**config.mk**
```make
export PLATFORM = ihp-sg13g2
export DESIGN_NAME = genius_controller
export DESIGN_NICKNAME = d
export VERILOG_FILES = /design/src/rtl/genius_controller.sv
export SDC_FILE = /design/constraint.sdc
export NUM_CORES = 1
export LEC_CHECK = 0
export ABC_AREA = 1
export BUFFER_PORTS_ARGS = -buffer_cell sg13g2_buf_2
export CAP_MARGIN = 20
export CORE_AREA = 20 20 83 86
export DETAILED_ROUTE_END_ITERATION = 10
export DIE_AREA = 0 0 103 106
export SETUP_SLACK_MARGIN = 0.5
export SYNTH_ARGS = -nofsm -noshare
export SYNTH_HDL_FRONTEND = slang
export SYNTH_SLANG_ARGS = --single-unit
```
**constraint.sdc**
```tcl
create_clock -name CLOCK_50 -period 1.3 [get_ports CLOCK_50]
set_clock_uncertainty 0.2 [all_clocks]
set_input_delay 0.13 -clock CLOCK_50 [delete_from_list [all_inputs] [get_ports CLOCK_50]]
set_output_delay 0.13 -clock CLOCK_50 [all_outputs]
set_load 0.005 [all_outputs]
```
**src/rtl/genius_controller.sv**
```systemverilog
// Game-flow controller for the Genius memory game: a Moore FSM that drives datapath resets and enables.
// Optional build macro GENIUS_RESULT_TIMEOUT_EN adds an automatic return from RESULT after RESULT_TIMEOUT cycles.
module genius_controller #(
    parameter logic [31:0] RESULT_TIMEOUT = 32'd250_000_000
) (
    input  logic       CLOCK_50,
    input  logic       reset,
    input  logic       enter,
    input  logic       end_FPGA,
    input  logic       end_User,
    input  logic       end_time,
    input  logic       win,
    input  logic       match,
    output logic       R1,
    output logic       R2,
    output logic       E1,
    output logic       E2,
    output logic       E3,
    output logic       E4,
    output logic       SEL,
    output logic [2:0] state_o
);

    typedef enum logic [2:0] {
        INIT       = 3'd0,
        SETUP      = 3'd1,
        PLAY_FPGA  = 3'd2,
        PLAY_USER  = 3'd3,
        CHECK      = 3'd4,
        NEXT_ROUND = 3'd5,
        RESULT     = 3'd6
    } state_t;

    state_t state;
    state_t next_state;
    logic   enter_q;
    logic   enter_rise;

    assign enter_rise = enter & ~enter_q;

    // NOTE: sequential state uses non-blocking assignments so every register samples pre-edge values.
    always_ff @(posedge CLOCK_50 or negedge reset) begin
        if (!reset) begin
            state   <= INIT;
            enter_q <= 1'b0;
        end else begin
            state   <= next_state;
            enter_q <= enter;
        end
    end

`ifdef GENIUS_RESULT_TIMEOUT_EN
    logic [31:0] result_count;
    logic        timeout_hit;

    // Clears whenever the FSM is outside RESULT, so it is zero in the first RESULT cycle.
    always_ff @(posedge CLOCK_50 or negedge reset) begin
        if (!reset) begin
            result_count <= 32'd0;
        end else if (state != RESULT) begin
            result_count <= 32'd0;
        end else begin
            result_count <= result_count + 32'd1;
        end
    end

    assign timeout_hit = (state == RESULT) && (result_count == RESULT_TIMEOUT - 32'd1);
`else
    logic unused_timeout;
    assign unused_timeout = ^RESULT_TIMEOUT;
`endif

    // NOTE: next_state gets a default first so no path through the case can infer a latch.
    always_comb begin
        next_state = state;
        case (state)
            INIT:      next_state = SETUP;
            SETUP:     if (enter_rise) next_state = PLAY_FPGA;
            PLAY_FPGA: if (end_FPGA) next_state = PLAY_USER;
            PLAY_USER: begin
                if (end_time) begin
                    next_state = RESULT;
                end else if (end_User) begin
                    next_state = CHECK;
                end
            end
            CHECK: begin
                if (!match || win) begin
                    next_state = RESULT;
                end else begin
                    next_state = NEXT_ROUND;
                end
            end
            NEXT_ROUND: next_state = PLAY_FPGA;
            RESULT: begin
                if (enter_rise) begin
                    next_state = INIT;
`ifdef GENIUS_RESULT_TIMEOUT_EN
                end else if (timeout_hit) begin
                    next_state = INIT;
`endif
                end
            end
            default: next_state = INIT;
        endcase
    end

    always_comb begin
        R1  = 1'b0;
        R2  = 1'b0;
        E1  = 1'b0;
        E2  = 1'b0;
        E3  = 1'b0;
        E4  = 1'b0;
        SEL = 1'b0;
        case (state)
            INIT: begin
                R1 = 1'b1;
                R2 = 1'b1;
            end
            SETUP:     E1 = 1'b1;
            PLAY_FPGA: E3 = 1'b1;
            PLAY_USER: E2 = 1'b1;
            NEXT_ROUND: begin
                R2 = 1'b1;
                E4 = 1'b1;
            end
            RESULT:    SEL = 1'b1;
            default: ;
        endcase
    end

    assign state_o = state;

endmodule

```
* Word-level counts from Yosys, hierarchy flattened *
Cells that the tools add are included.

word-level totals
  bits of input ports = 8
  output and inout port bits = 10
  logic and storage cells = 33
  flip-flop bits (word level) = 4

operators by class
  muxes and demuxes = 14
  bitwise operators = 2
  reduce and logical (&&, ||, !) cells = 5
  eq/ne operators = 10

operators by type and width
  cell                                                              count
  3-bit one-hot mux with 7 select lines                             1
  3-bit two-way mux                                                 5
  3-bit == test (second input constant)                             3
  1-bit two-way mux                                                 7
  3-bit by 2-bit == test with 1-bit output (second input constant)  2
  2-bit inequality test (second input constant)                     3
  4-bit AND reduction                                               1
  3-bit by 1-bit == test with 1-bit output (second input constant)  1
  3-bit zero test                                                   1
  3-bit inequality test (second input constant)                     1
  2-bit two-way mux                                                 1
  2-bit OR reduction                                                1
  1-bit AND                                                         1
  1-bit zero test                                                   1
  1-bit logical OR                                                  1
  1-bit inverter                                                    1

* Depth between registers and ports, before layout *
Gate-level depths: netlist of the first run.

  word-level depth = 4
  gate-level depth with buffers = 8
  gate-level depth less buffers = 7

* Least setup slack after synthesis of the first run *
OpenSTA, ideal clock, no wires.

  path kind = flip-flop to flip-flop
  start point = reg state[0] (netlist: state_o[0])
  end point = reg state[0] (netlist: state_o[0])
  path buffers = 0
  clock period less this slack = 0.972 ns
  setup time = 0.118 ns
  data required time = 0.982 ns
  data arrival time = 0.654 ns
  stages on the path, launching flop included = 8
  slack = 0.328 ns
  cells stage by stage = dfrbpq_1 > inv_1 > nand3_1 > nand2_1 > nand2_2 > nand2_2 > nand2_1 > nand2_1

on the way
  cells in the longest elaborated chain, start to end = 3
  elaborated cells on any way between the ends = 13
  classes of those cells = 10 x eq/ne; 1 x mux; 2 x reduce/logical

ends and longest elaborated chain
  element                                                                          line  source
  from (decl)                                                                      34    state_t state;
  from (signal assigned)                                                           47    state <= next_state;
  3-bit by 2-bit == test with 1-bit output, or another cell as far along           76    case (state)
  3-bit inequality test (no source line) or 2-bit inequality test (tied branches)  -
  4-bit AND reduction (no source line)                                             -

Parallel ways exist; a longest one is shown, timed or not.
A chain may end at the register's enable or synchronous reset.

* Worst setup path in the final report of the first run *
  start point = reg state[1] (netlist: state_o[1])
  end point = out R2

on the way
  cells in the longest elaborated chain, start to end = 3
  elaborated cells on any way between the ends = 4
  classes of those cells = 1 x eq/ne; 1 x mux; 2 x reduce/logical

ends and longest elaborated chain
  element                                           line  source
  3-bit == test or 3-bit zero test (tied branches)  116   case (state)
  2-bit OR reduction (no source line) (*)           -
  1-bit two-way mux (*)                             116
  to (decl)                                         15    output logic R2,

Mark *: on every way between the ends. The rest lies on a longest branch, timed or not.

==> results.sh, run 1 <==
export IMPL_synth_compound_area_frac=0.0467
export IMPL_finalHoldViolations=0
export IMPL_drcViolationCount=0
export IMPL_root_buffer="buf_2"
export IMPL_clkSinkCount=4
export IMPL_boundaryPins=18
export IMPL_muxShareOfSynthArea=0
export IMPL_taps=0
export IMPL_cp_max_fo=6
export IMPL_first_global_vias=419
export IMPL_crit_type="flop to output port"
export IMPL_dpl_hpwl_mm=1.28
export IMPL_path_clk_slew_ps=30
export IMPL_power_density_nw_per_um2=947
export IMPL_finalSetupTns_ps=0
export IMPL_dieArea_sq_um=10900
export IMPL_port_buffers=17
export IMPL_avgSynthCellArea_sq_um=11.9
export IMPL_peakVddDrop_mv=2.74
export IMPL_fin_cells=89
export IMPL_drt_iter0_markers=14
export IMPL_drt_wl_total_mm=1.76
export IMPL_rsz0062_at_grt="true"
export IMPL_design_area_sq_um=973
export IMPL_clk_latency_ps=140
export IMPL_cts_inserted_buffers=3
export IMPL_wl_per_cell_um=19.8
export IMPL_ys_seq_elements=4
export IMPL_h_tree_depth=1
export IMPL_hp_class="primary input to flop"
export IMPL_track_usage=0.0238
export IMPL_antenna_found_initial=0
export IMPL_final_common_cell="buf_2"
export IMPL_dp_cells=67
export IMPL_grt_ovfl_total=0
export IMPL_synth_xor_area_share=0
export IMPL_p_leak_uw=0.176
export IMPL_startpoint_type="flop"
export IMPL_areaGrowthSynthToFinish_pct=67.0
export IMPL_final_cell_mix="23 x buf_2, 15 x buf_1, 8 x nand2_1, 7 x nand3_1"
export IMPL_dieWidth_um=103
export IMPL_grt_pass1_wl_mm=2.76
export IMPL_finalSetupViolations=0
export IMPL_clock_path_buffers=2
export IMPL_postSynthCellCount=49
export IMPL_cp_required_ps=970
export IMPL_rows=16
export IMPL_grt_max_degree=7
export IMPL_firstDrtPassIters=4
export IMPL_crit_arrival_ps=720
export IMPL_worstMarginPinSlew_ps=147
export IMPL_yosysSeqAreaShare=0.336
export IMPL_fin_crit_sh=0.807
export IMPL_end_kind="output port"
export IMPL_ys_types=16
export IMPL_dpl_cell_area_sq_um=735
export IMPL_nFillCells=284
export IMPL_die_y_um=106
export IMPL_antenna_cells=0
export IMPL_outcome="finished, final reports clean"
export IMPL_postRouteAntennaNets=0
export IMPL_maxCapViolCount=0
export IMPL_fin_util=0.258
export IMPL_cts_tree="done"
export IMPL_drive_above_1_share=0.472
export IMPL_synthSimpleGateAreaFrac=0.495
export IMPL_viasPerCell=4.52
export IMPL_synth_comb_area_leader="simple AND/OR/NAND/NOR gates"
export IMPL_layout_min_cycle_time_ps=1050
export IMPL_drv_fanout=0
export IMPL_slew_headroom=0.942
export IMPL_synth_nets=57
export IMPL_start_util=0.154
export IMPL_yosys_warnings=1
export IMPL_design_core_area_sq_um=3770
export IMPL_nNetsFinal=98
export IMPL_vias=402
export IMPL_slew_violations=0
export IMPL_fmax_ghz=0.953
export IMPL_mappedNetlistArea_sq_um=582
export IMPL_routabilityCongestion=0.514
[routing by layer]
metal   vias up  routed length, um  global-route usage
Metal5        -                  0                   0
Metal2      163               1040              0.0708
Metal4        0                 10                   0
Metal1      235                  -                   -
Metal3        4                706              0.0306
[cell families after synthesis]
| family | count (synthesis) |
|---|---|
| AND/OR/NAND/NOR | 33 |
| buffers and inverters | 9 |
| AO/OA/AOI/OAI | 3 |
| flip-flops | 4 |
[power breakdown]
group	total (uW)	switching [uW]	internal (uW)
sequential	278	38.3	240
combinational	557	282	275
clock	86.7	32.8	53.6
[sequential cells by signal, indices dropped and copies added, names as in the netlist]
| register | cells |
|---|---|
| state_o | 3 |
| enter_q | 1 |
[Yosys cell counts, drive strengths merged]
library cell / count / area [sq um]
o21ai: 2 / 18.1
nand2b: 2 / 18.1
nor2: 7 / 58.1
or2: 1 / 9.07
nand2: 13 / 102
dfrbpq: 4 / 196
buf: 1 / 23.6
inv: 8 / 47.2
nor2b: 1 / 12.7
a21oi: 1 / 9.07
nor3: 2 / 25.4
nand3: 7 / 63.5
[final timing paths]
| kind | start | to | slack, ps | depth (start not counted) |
|---|---|---|---|---|
| worst max-delay path | state_o[1] | R2 | 250 | 5 |
| worst min-delay path | match | state_o[0] | 120 | 5 |
| worst max register to register | state_o[1] | state_o[2] | 260 | 7 |
| worst min register to register | state_o[1] | state_o[1] | 200 | 3 |
| max in group asynchronous | reset | state_o[1] | 530 | 2 |
| min in group asynchronous | reset | state_o[2] | 350 | 2 |
[area by class of cell]
class | count | area [sq um] | share of cell area
Clock buffer | 4 | 34.5 | 0.0354
Inverter | 8 | 56.2 | 0.0578
Multi-Input combinational cell | 36 | 341 | 0.351
Sequential cell | 4 | 201 | 0.207
Timing Repair Buffer | 37 | 339 | 0.349
[per-stage QoR]
stage | hold slack [ps] | power (uW) | worst slack [ps]
5_1_grt | 153 | 1010 | 207
3_5_place_dp | 32.7 | 680 | 241
3_3_place_gp | 33.7 | 668 | 284
2_1_floorplan | -37.8 | 535 | 376
6_report | 118 | 921 | 251
4_1_cts | 91.7 | 884 | 279
[timing repair]
action                                  CTS  global route
setup buffers                            10             6
endpoints found under the hold margin     5             0
endpoints found under the setup margin   12            13
resized for setup                        10             3
hold buffers                              2             0
pin swaps                                 7             4
[critical path: stages, from the launching register on]
cell      delay, ps
dfrbpq_2        220
buf_8            90
buf_1            70
nor2_2           30
or2_1            90
buf_2            80
(Power assumes the default switching activity.)
==> inputs of run 2 (changes only) <==
--- a/config.mk
+++ b/config.mk
@@ -5,7 +5,7 @@
 export SDC_FILE = /design/constraint.sdc
 export NUM_CORES = 1
 export LEC_CHECK = 0
-export ABC_AREA = 1
+export ABC_AREA = 0
 export BUFFER_PORTS_ARGS = -buffer_cell sg13g2_buf_2
 export CAP_MARGIN = 20
 export CORE_AREA = 20 20 83 86
==> constraint.sdc (replaced) <==
create_clock -name CLOCK_50 -period 0.9 [get_ports CLOCK_50]
set_clock_uncertainty 0.2 [all_clocks]
set_input_delay 0.09 -clock CLOCK_50 [delete_from_list [all_inputs] [get_ports CLOCK_50]]
set_output_delay 0.09 -clock CLOCK_50 [all_outputs]
set_load 0.005 [all_outputs]
==> run 2 against run 1 <==
Worst hold slack got worse by 270 ps. Count of clock-buffer cells in the layout unchanged. Non-clock buffer count decreased by 3. Register-to-register slack got worse by 340 ps. Clock power increased by 44%. Via count decreased by 15%. Final cell count decreased by 19%. Combinational power increased by 33%. Sequential cell count unchanged. Die area unchanged. Setup slack got worse by 330 ps. The run now ends with hold timing, setup timing unresolved. Critical path depth unchanged.
==> results.sh, run 2 <==
export IMPL_crit_type="flop to flop"
export IMPL_drt_iter0_markers=46
export IMPL_ys_flop_type="dfrbpq_1"
export IMPL_outcome="complete, but fails checks"
export IMPL_taps=0
export IMPL_worstMarginPinSlew_ps=109
export IMPL_finalHoldViolations=5
export IMPL_dpl_hpwl_mm=1.25
export IMPL_dieWidth_um=103
export IMPL_clk_latency_ps=140
export IMPL_drt_wl_total_mm=1.66
export IMPL_avgSynthCellArea_sq_um=14.1
export IMPL_fin_crit_sh=1.09
export IMPL_nNetsFinal=81
export IMPL_track_usage=0.0216
export IMPL_wl_per_cell_um=23.1
export IMPL_grt_max_degree=7
export IMPL_vias=342
export IMPL_clkSinkCount=4
export IMPL_dieArea_sq_um=10900
export IMPL_finalSetupViolations=9
export IMPL_first_global_vias=370
export IMPL_drv_fanout=0
export IMPL_synth_area_top_cells="dfrbpq_1 40%, a21oi_1 5.5%, nand2b_1 5.5%"
export IMPL_rsz0062_at_grt="true"
export IMPL_holdWs_ps=-150
export IMPL_peakVddDrop_mv=15.1
export IMPL_final_common_cell="buf_2"
export IMPL_h_tree_depth=1
export IMPL_violations="hold timing, setup timing"
export IMPL_maxCapViolCount=0
export IMPL_start_util=0.131
export IMPL_clock_path_buffers=2
export IMPL_root_buffer="buf_2"
export IMPL_antenna_found_initial=0
export IMPL_path_clk_slew_ps=30
export IMPL_end_kind="flop"
export IMPL_p_leak_uw=0.184
export IMPL_p_total_uw=1270
export IMPL_postSynthCellCount=35
export IMPL_grt_ovfl_total=0
export IMPL_slew_violations=0
export IMPL_yosysTopAreaCellShare=0.397
export IMPL_synth_nets=43
export IMPL_design_core_area_sq_um=3770
export IMPL_grt_pass1_wl_mm=2.47
export IMPL_fin_cells=72
export IMPL_postRouteAntennaNets=0
export IMPL_mappedNetlistArea_sq_um=494
export IMPL_drcViolationCount=0
export IMPL_cp_max_fo=5
export IMPL_antenna_cells=0
export IMPL_boundaryPins=18
export IMPL_routabilityCongestion=0.540
export IMPL_port_buffers=17
export IMPL_ys_types=16
export IMPL_die_y_um=106
export IMPL_slew_headroom=0.957
export IMPL_layout_min_cycle_time_ps=980
export IMPL_design_area_sq_um=894
export IMPL_dpl_cell_area_sq_um=662
export IMPL_final_cell_mix="23 x buf_2, 10 x buf_1, 5 x buf_8"
export IMPL_layout_setup_ws_ps=-80.1
export IMPL_startpoint_type="flop"
export IMPL_power_density_nw_per_um2=1420
export IMPL_firstDrtPassIters=3
export IMPL_areaGrowthSynthToFinish_pct=81.2
export IMPL_dp_cells=54
export IMPL_yosysTopAreaCell="dfrbpq_1"
export IMPL_rows=16
export IMPL_largest_reg_flops=3
export IMPL_yosysSeqAreaShare=0.397
export IMPL_cts_inserted_buffers=3
export IMPL_finalSetupTns_ps=-542
export IMPL_viasPerCell=4.75
export IMPL_hp_class="primary input to flop"
export IMPL_drive_above_1_share=0.514
export IMPL_cts_tree="done"
export IMPL_fmax_ghz=1.02
export IMPL_reg2reg_slack_ps=-80
export IMPL_ys_seq_elements=4
export IMPL_yosys_warnings=1
export IMPL_synth_commonest_cells="4 x dfrbpq_1, 4 x inv_1"
export IMPL_cp_required_ps=720
export IMPL_crit_arrival_ps=800
-- run 2: changes by cell type in the layout (fill, tap and decap cells not counted), sizes merged, moves of 2 or more --
cell / change
dlygate4sd3: -2
nor2: -4
nor2b: +2
nand3: -7
inv: -4
a21oi: +2
nand2: -13
nand3b: +2
-- run 2: critical path: stages, from the launching register on --
cell and delay, ps:
dfrbpq_2 210, buf_1 80, nand3b_1 50, buf_2 90, nor2b_1 30, or4_1 200
-- run 2: layout make-up --
cell class | count | area, sq um
fill | 283 | 2880
timing repair buffer | 34 | 365
multi-input combinational | 26 | 270
sequential | 4 | 201
clock buffer | 4 | 34.5
inverter | 4 | 23.6
-- run 2: repair_timing --
action	in CTS	in global routing
setup endpoints to repair	13	13
pin swaps	3	5
setup buffers	7	7
gates resized for setup	10	4
endpoints found under the hold margin	6	5
-- run 2: kinds of logic (layout without fill, tap and decap cells) --
family	count (synthesis)	in the layout	share of synthesized area
AOI/OAI and AO/OA	7	7	0.132
buffers and inverters	5	42	0.0919
DFF	4	4	0.397
and+or+nand+nor	19	19	0.379
-- run 2: worst paths after layout --
kind	cells past startpoint	endpoint	startpoint
worst max-delay path	5	state_o[0]	state_o[0]
worst min register to register	2	state_o[1]	state_o[1]
worst min-delay path	1	enter_q	enter
max in group asynchronous	1	state_o[2]	reset
worst max register to register	5	state_o[0]	state_o[0]
min in group asynchronous	1	state_o[0]	reset
-- run 2: metal layers --
metal / routed length [um] / global-route usage / vias up
Metal5: 0 / 0 / -
Metal4: 15 / 0 / 0
Metal1: - / - / 195
Metal3: 703 / 0.0323 / 4
Metal2: 943 / 0.0579 / 143
-- run 2: power by group --
group	switching [uW]	total (uW)	internal (uW)
clock network	47.6	125	77.5
logic	280	743	463
registers	61.3	400	339
-- run 2: metrics by stage --
step / setup slack [ps] / utilization
2_1_floorplan: 55.5 / -
3_3_place_gp: 37.3 / 0.175
3_5_place_dp: 19.9 / 0.175
4_1_cts: -79.5 / 0.218
5_1_grt: -132 / 0.237
6_report: -80.1 / 0.237
==> inputs of run 3 (changes only) <==
--- a/config.mk
+++ b/config.mk
@@ -5,13 +5,14 @@
 export SDC_FILE = /design/constraint.sdc
 export NUM_CORES = 1
 export LEC_CHECK = 0
-export ABC_AREA = 0
+export ABC_AREA = 1
 export BUFFER_PORTS_ARGS = -buffer_cell sg13g2_buf_2
 export CAP_MARGIN = 20
 export CORE_AREA = 20 20 83 86
 export DETAILED_ROUTE_END_ITERATION = 10
 export DIE_AREA = 0 0 103 106
 export SETUP_SLACK_MARGIN = 0.5
+export SKIP_LAST_GASP = 1
 export SYNTH_ARGS = -nofsm -noshare
 export SYNTH_HDL_FRONTEND = slang
 export SYNTH_SLANG_ARGS = --single-unit
==> run 3 against run 2 <==
The flow still finishes with violations (hold timing, setup timing). Combinational power grew 12%. Critical path depth unchanged. Clock power rose by 6%. Fmax is 3.6% lower. Routed wire length increased by 1.7%. Largest cell class unchanged. Non-clock buffer count grew 7. Highest routed layer unchanged. Critical endpoint is now E2. Final cell count is 29% higher. Setup slack got worse by 37 ps. Register-to-register slack got worse by 20 ps. Critical path type is now flop to output port. Utilization increased by 2.5 points. Worst hold slack lost 8.6 ps.
==> results.sh, run 3 (synthesized netlist as in run 1, its figures left out) <==
export IMPL_rsz0062_at_grt="true"
export IMPL_path_clk_slew_ps=40
export IMPL_p_leak_uw=0.178
export IMPL_grt_util_metal2=0.0671
export IMPL_drt_iter0_markers=33
export IMPL_fmax_ghz=0.983
export IMPL_holdCritStartpoint="enter"
export IMPL_finalHoldViolations=5
export IMPL_boundaryPins=18
export IMPL_power_density_nw_per_um2=1380
export IMPL_rows=16
export IMPL_startpoint_type="flop"
export IMPL_dieWidth_um=103
export IMPL_taps=0
export IMPL_layout_min_cycle_time_ps=1020
export IMPL_areaGrowthSynthToFinish_pct=69.5
export IMPL_grt_ovfl_total=0
export IMPL_start_util=0.154
export IMPL_final_common_cell="buf_2"
export IMPL_drt_wl_total_mm=1.69
export IMPL_slew_headroom=0.946
export IMPL_cp_max_fo=5
export IMPL_outcome="complete, but fails checks"
export IMPL_final_cell_mix="23 x buf_2, 20 x buf_1, 10 x nand2_1, 7 x nand3_1"
export IMPL_min_to="enter_q"
export IMPL_dpl_cell_area_sq_um=846
export IMPL_use_metal3=0.0319
export IMPL_routabilityCongestion=0.514
export IMPL_reg2reg_to="state_o[2]"
export IMPL_finalSetupViolations=10
export IMPL_design_area_sq_um=987
export IMPL_slew_violations=0
export IMPL_port_buffers=17
export IMPL_largest_reg_flops=3
export IMPL_dpl_hpwl_mm=1.40
export IMPL_whs_path_depth=1
export IMPL_die_y_um=106
export IMPL_h_tree_depth=1
export IMPL_drcViolationCount=0
export IMPL_p_total_uw=1360
export IMPL_finalSetupTns_ps=-896
export IMPL_viasPerCell=4.43
export IMPL_crit_type="flop to output port"
export IMPL_layout_setup_ws_ps=-117
export IMPL_holdWs_ps=-159
export IMPL_wl_metal2_um=971
export IMPL_clock_path_buffers=2
export IMPL_drive_above_1_share=0.441
export IMPL_cts_tree="done"
export IMPL_wl_metal3_um=705
export IMPL_crit_start="state_o[2]"
export IMPL_cts_inserted_buffers=3
export IMPL_antenna_found_initial=0
export IMPL_peakVddDrop_mv=6.55
export IMPL_vias=412
export IMPL_top_usage_layer="Metal2"
export IMPL_r2r_start="state_o[1]"
export IMPL_grtUsagemetal4=0
export IMPL_worstRegToRegCells=6
export IMPL_nNetsFinal=102
export IMPL_wl_per_cell_um=18.2
export IMPL_grt_max_degree=9
export IMPL_design_core_area_sq_um=3770
export IMPL_root_buffer="buf_2"
export IMPL_reg2reg_slack_ps=-100
export IMPL_drv_fanout=0
export IMPL_clk_latency_ps=140
export IMPL_track_usage=0.0234
export IMPL_wl_metal4_um=12
export IMPL_maxCapViolCount=0
export IMPL_clkSinkCount=4
export IMPL_firstDrtPassIters=4
export IMPL_fin_crit_sh=1.13
export IMPL_end_kind="output port"
export IMPL_violations="hold timing, setup timing"
export IMPL_cp_required_ps=610
export IMPL_first_global_vias=447
export IMPL_antenna_cells=0
export IMPL_crit_arrival_ps=730
export IMPL_worstMarginPinSlew_ps=136
export IMPL_dieArea_sq_um=10900
export IMPL_postRouteAntennaNets=0
export IMPL_hp_class="primary input to flop"
export IMPL_grt_pass1_wl_mm=2.69
## run 3: cell type report
cell class                 count  area (sq um)
sequential                     4           201
timing repair buffer          41           367
fill                         282          2790
clock buffer                   4          34.5
multi-input combinational     36           330
inverter                       8          54.4
## run 3: metal layers
metal   vias up  share of wire
Metal1      242              -
Metal2      162           0.57
Metal3        8           0.42
Metal4        0         0.0071
Metal5        -              0
## run 3: worst max-delay path: stages (launching register included)
cell      delay (ps)
dfrbpq_2         200
inv_4             40
nand3_1          140
buf_1            100
inv_1             30
buf_2             70
## run 3: timing repair
action / 4_1_cts / 5_1_grt
hold endpoints to repair: 5 / 5
setup buffers: 7 / 0
pin swaps: 7 / 2
endpoints found under the setup margin: 13 / 13
resized for setup: 8 / 2
## run 3: power breakdown
| part | switching [uW] | internal [uW] |
|---|---|---|
| registers | 56.9 | 346 |
| logic | 399 | 431 |
| clock network | 54.2 | 77.7 |
| total | 510 | 854 |
## run 3: per-stage QoR
stage / cells / hold WS [ps] / worst slack [ps] / utilization
after detailed placement: 82 / -6.77 / -93.0 / 0.224
after floorplan: 49 / -77.8 / -23.8 / -
after global placement: 82 / -8.57 / -73.4 / 0.224
after CTS: 93 / -160 / -111 / 0.254
after global routing: 93 / -173 / -190 / 0.262
final: 93 / -159 / -117 / 0.262
## run 3: worst max-delay path by stage
stage | to | slack [ps] | depth (start not counted)
2_1_floorplan | state_o[0] | -20 | 7
3_3_place_gp | state_o[2] | -70 | 7
3_5_place_dp | state_o[0] | -90 | 6
4_1_cts | E4 | -110 | 5
5_1_grt | state_o[2] | -190 | 7
6_report | E2 | -120 | 5
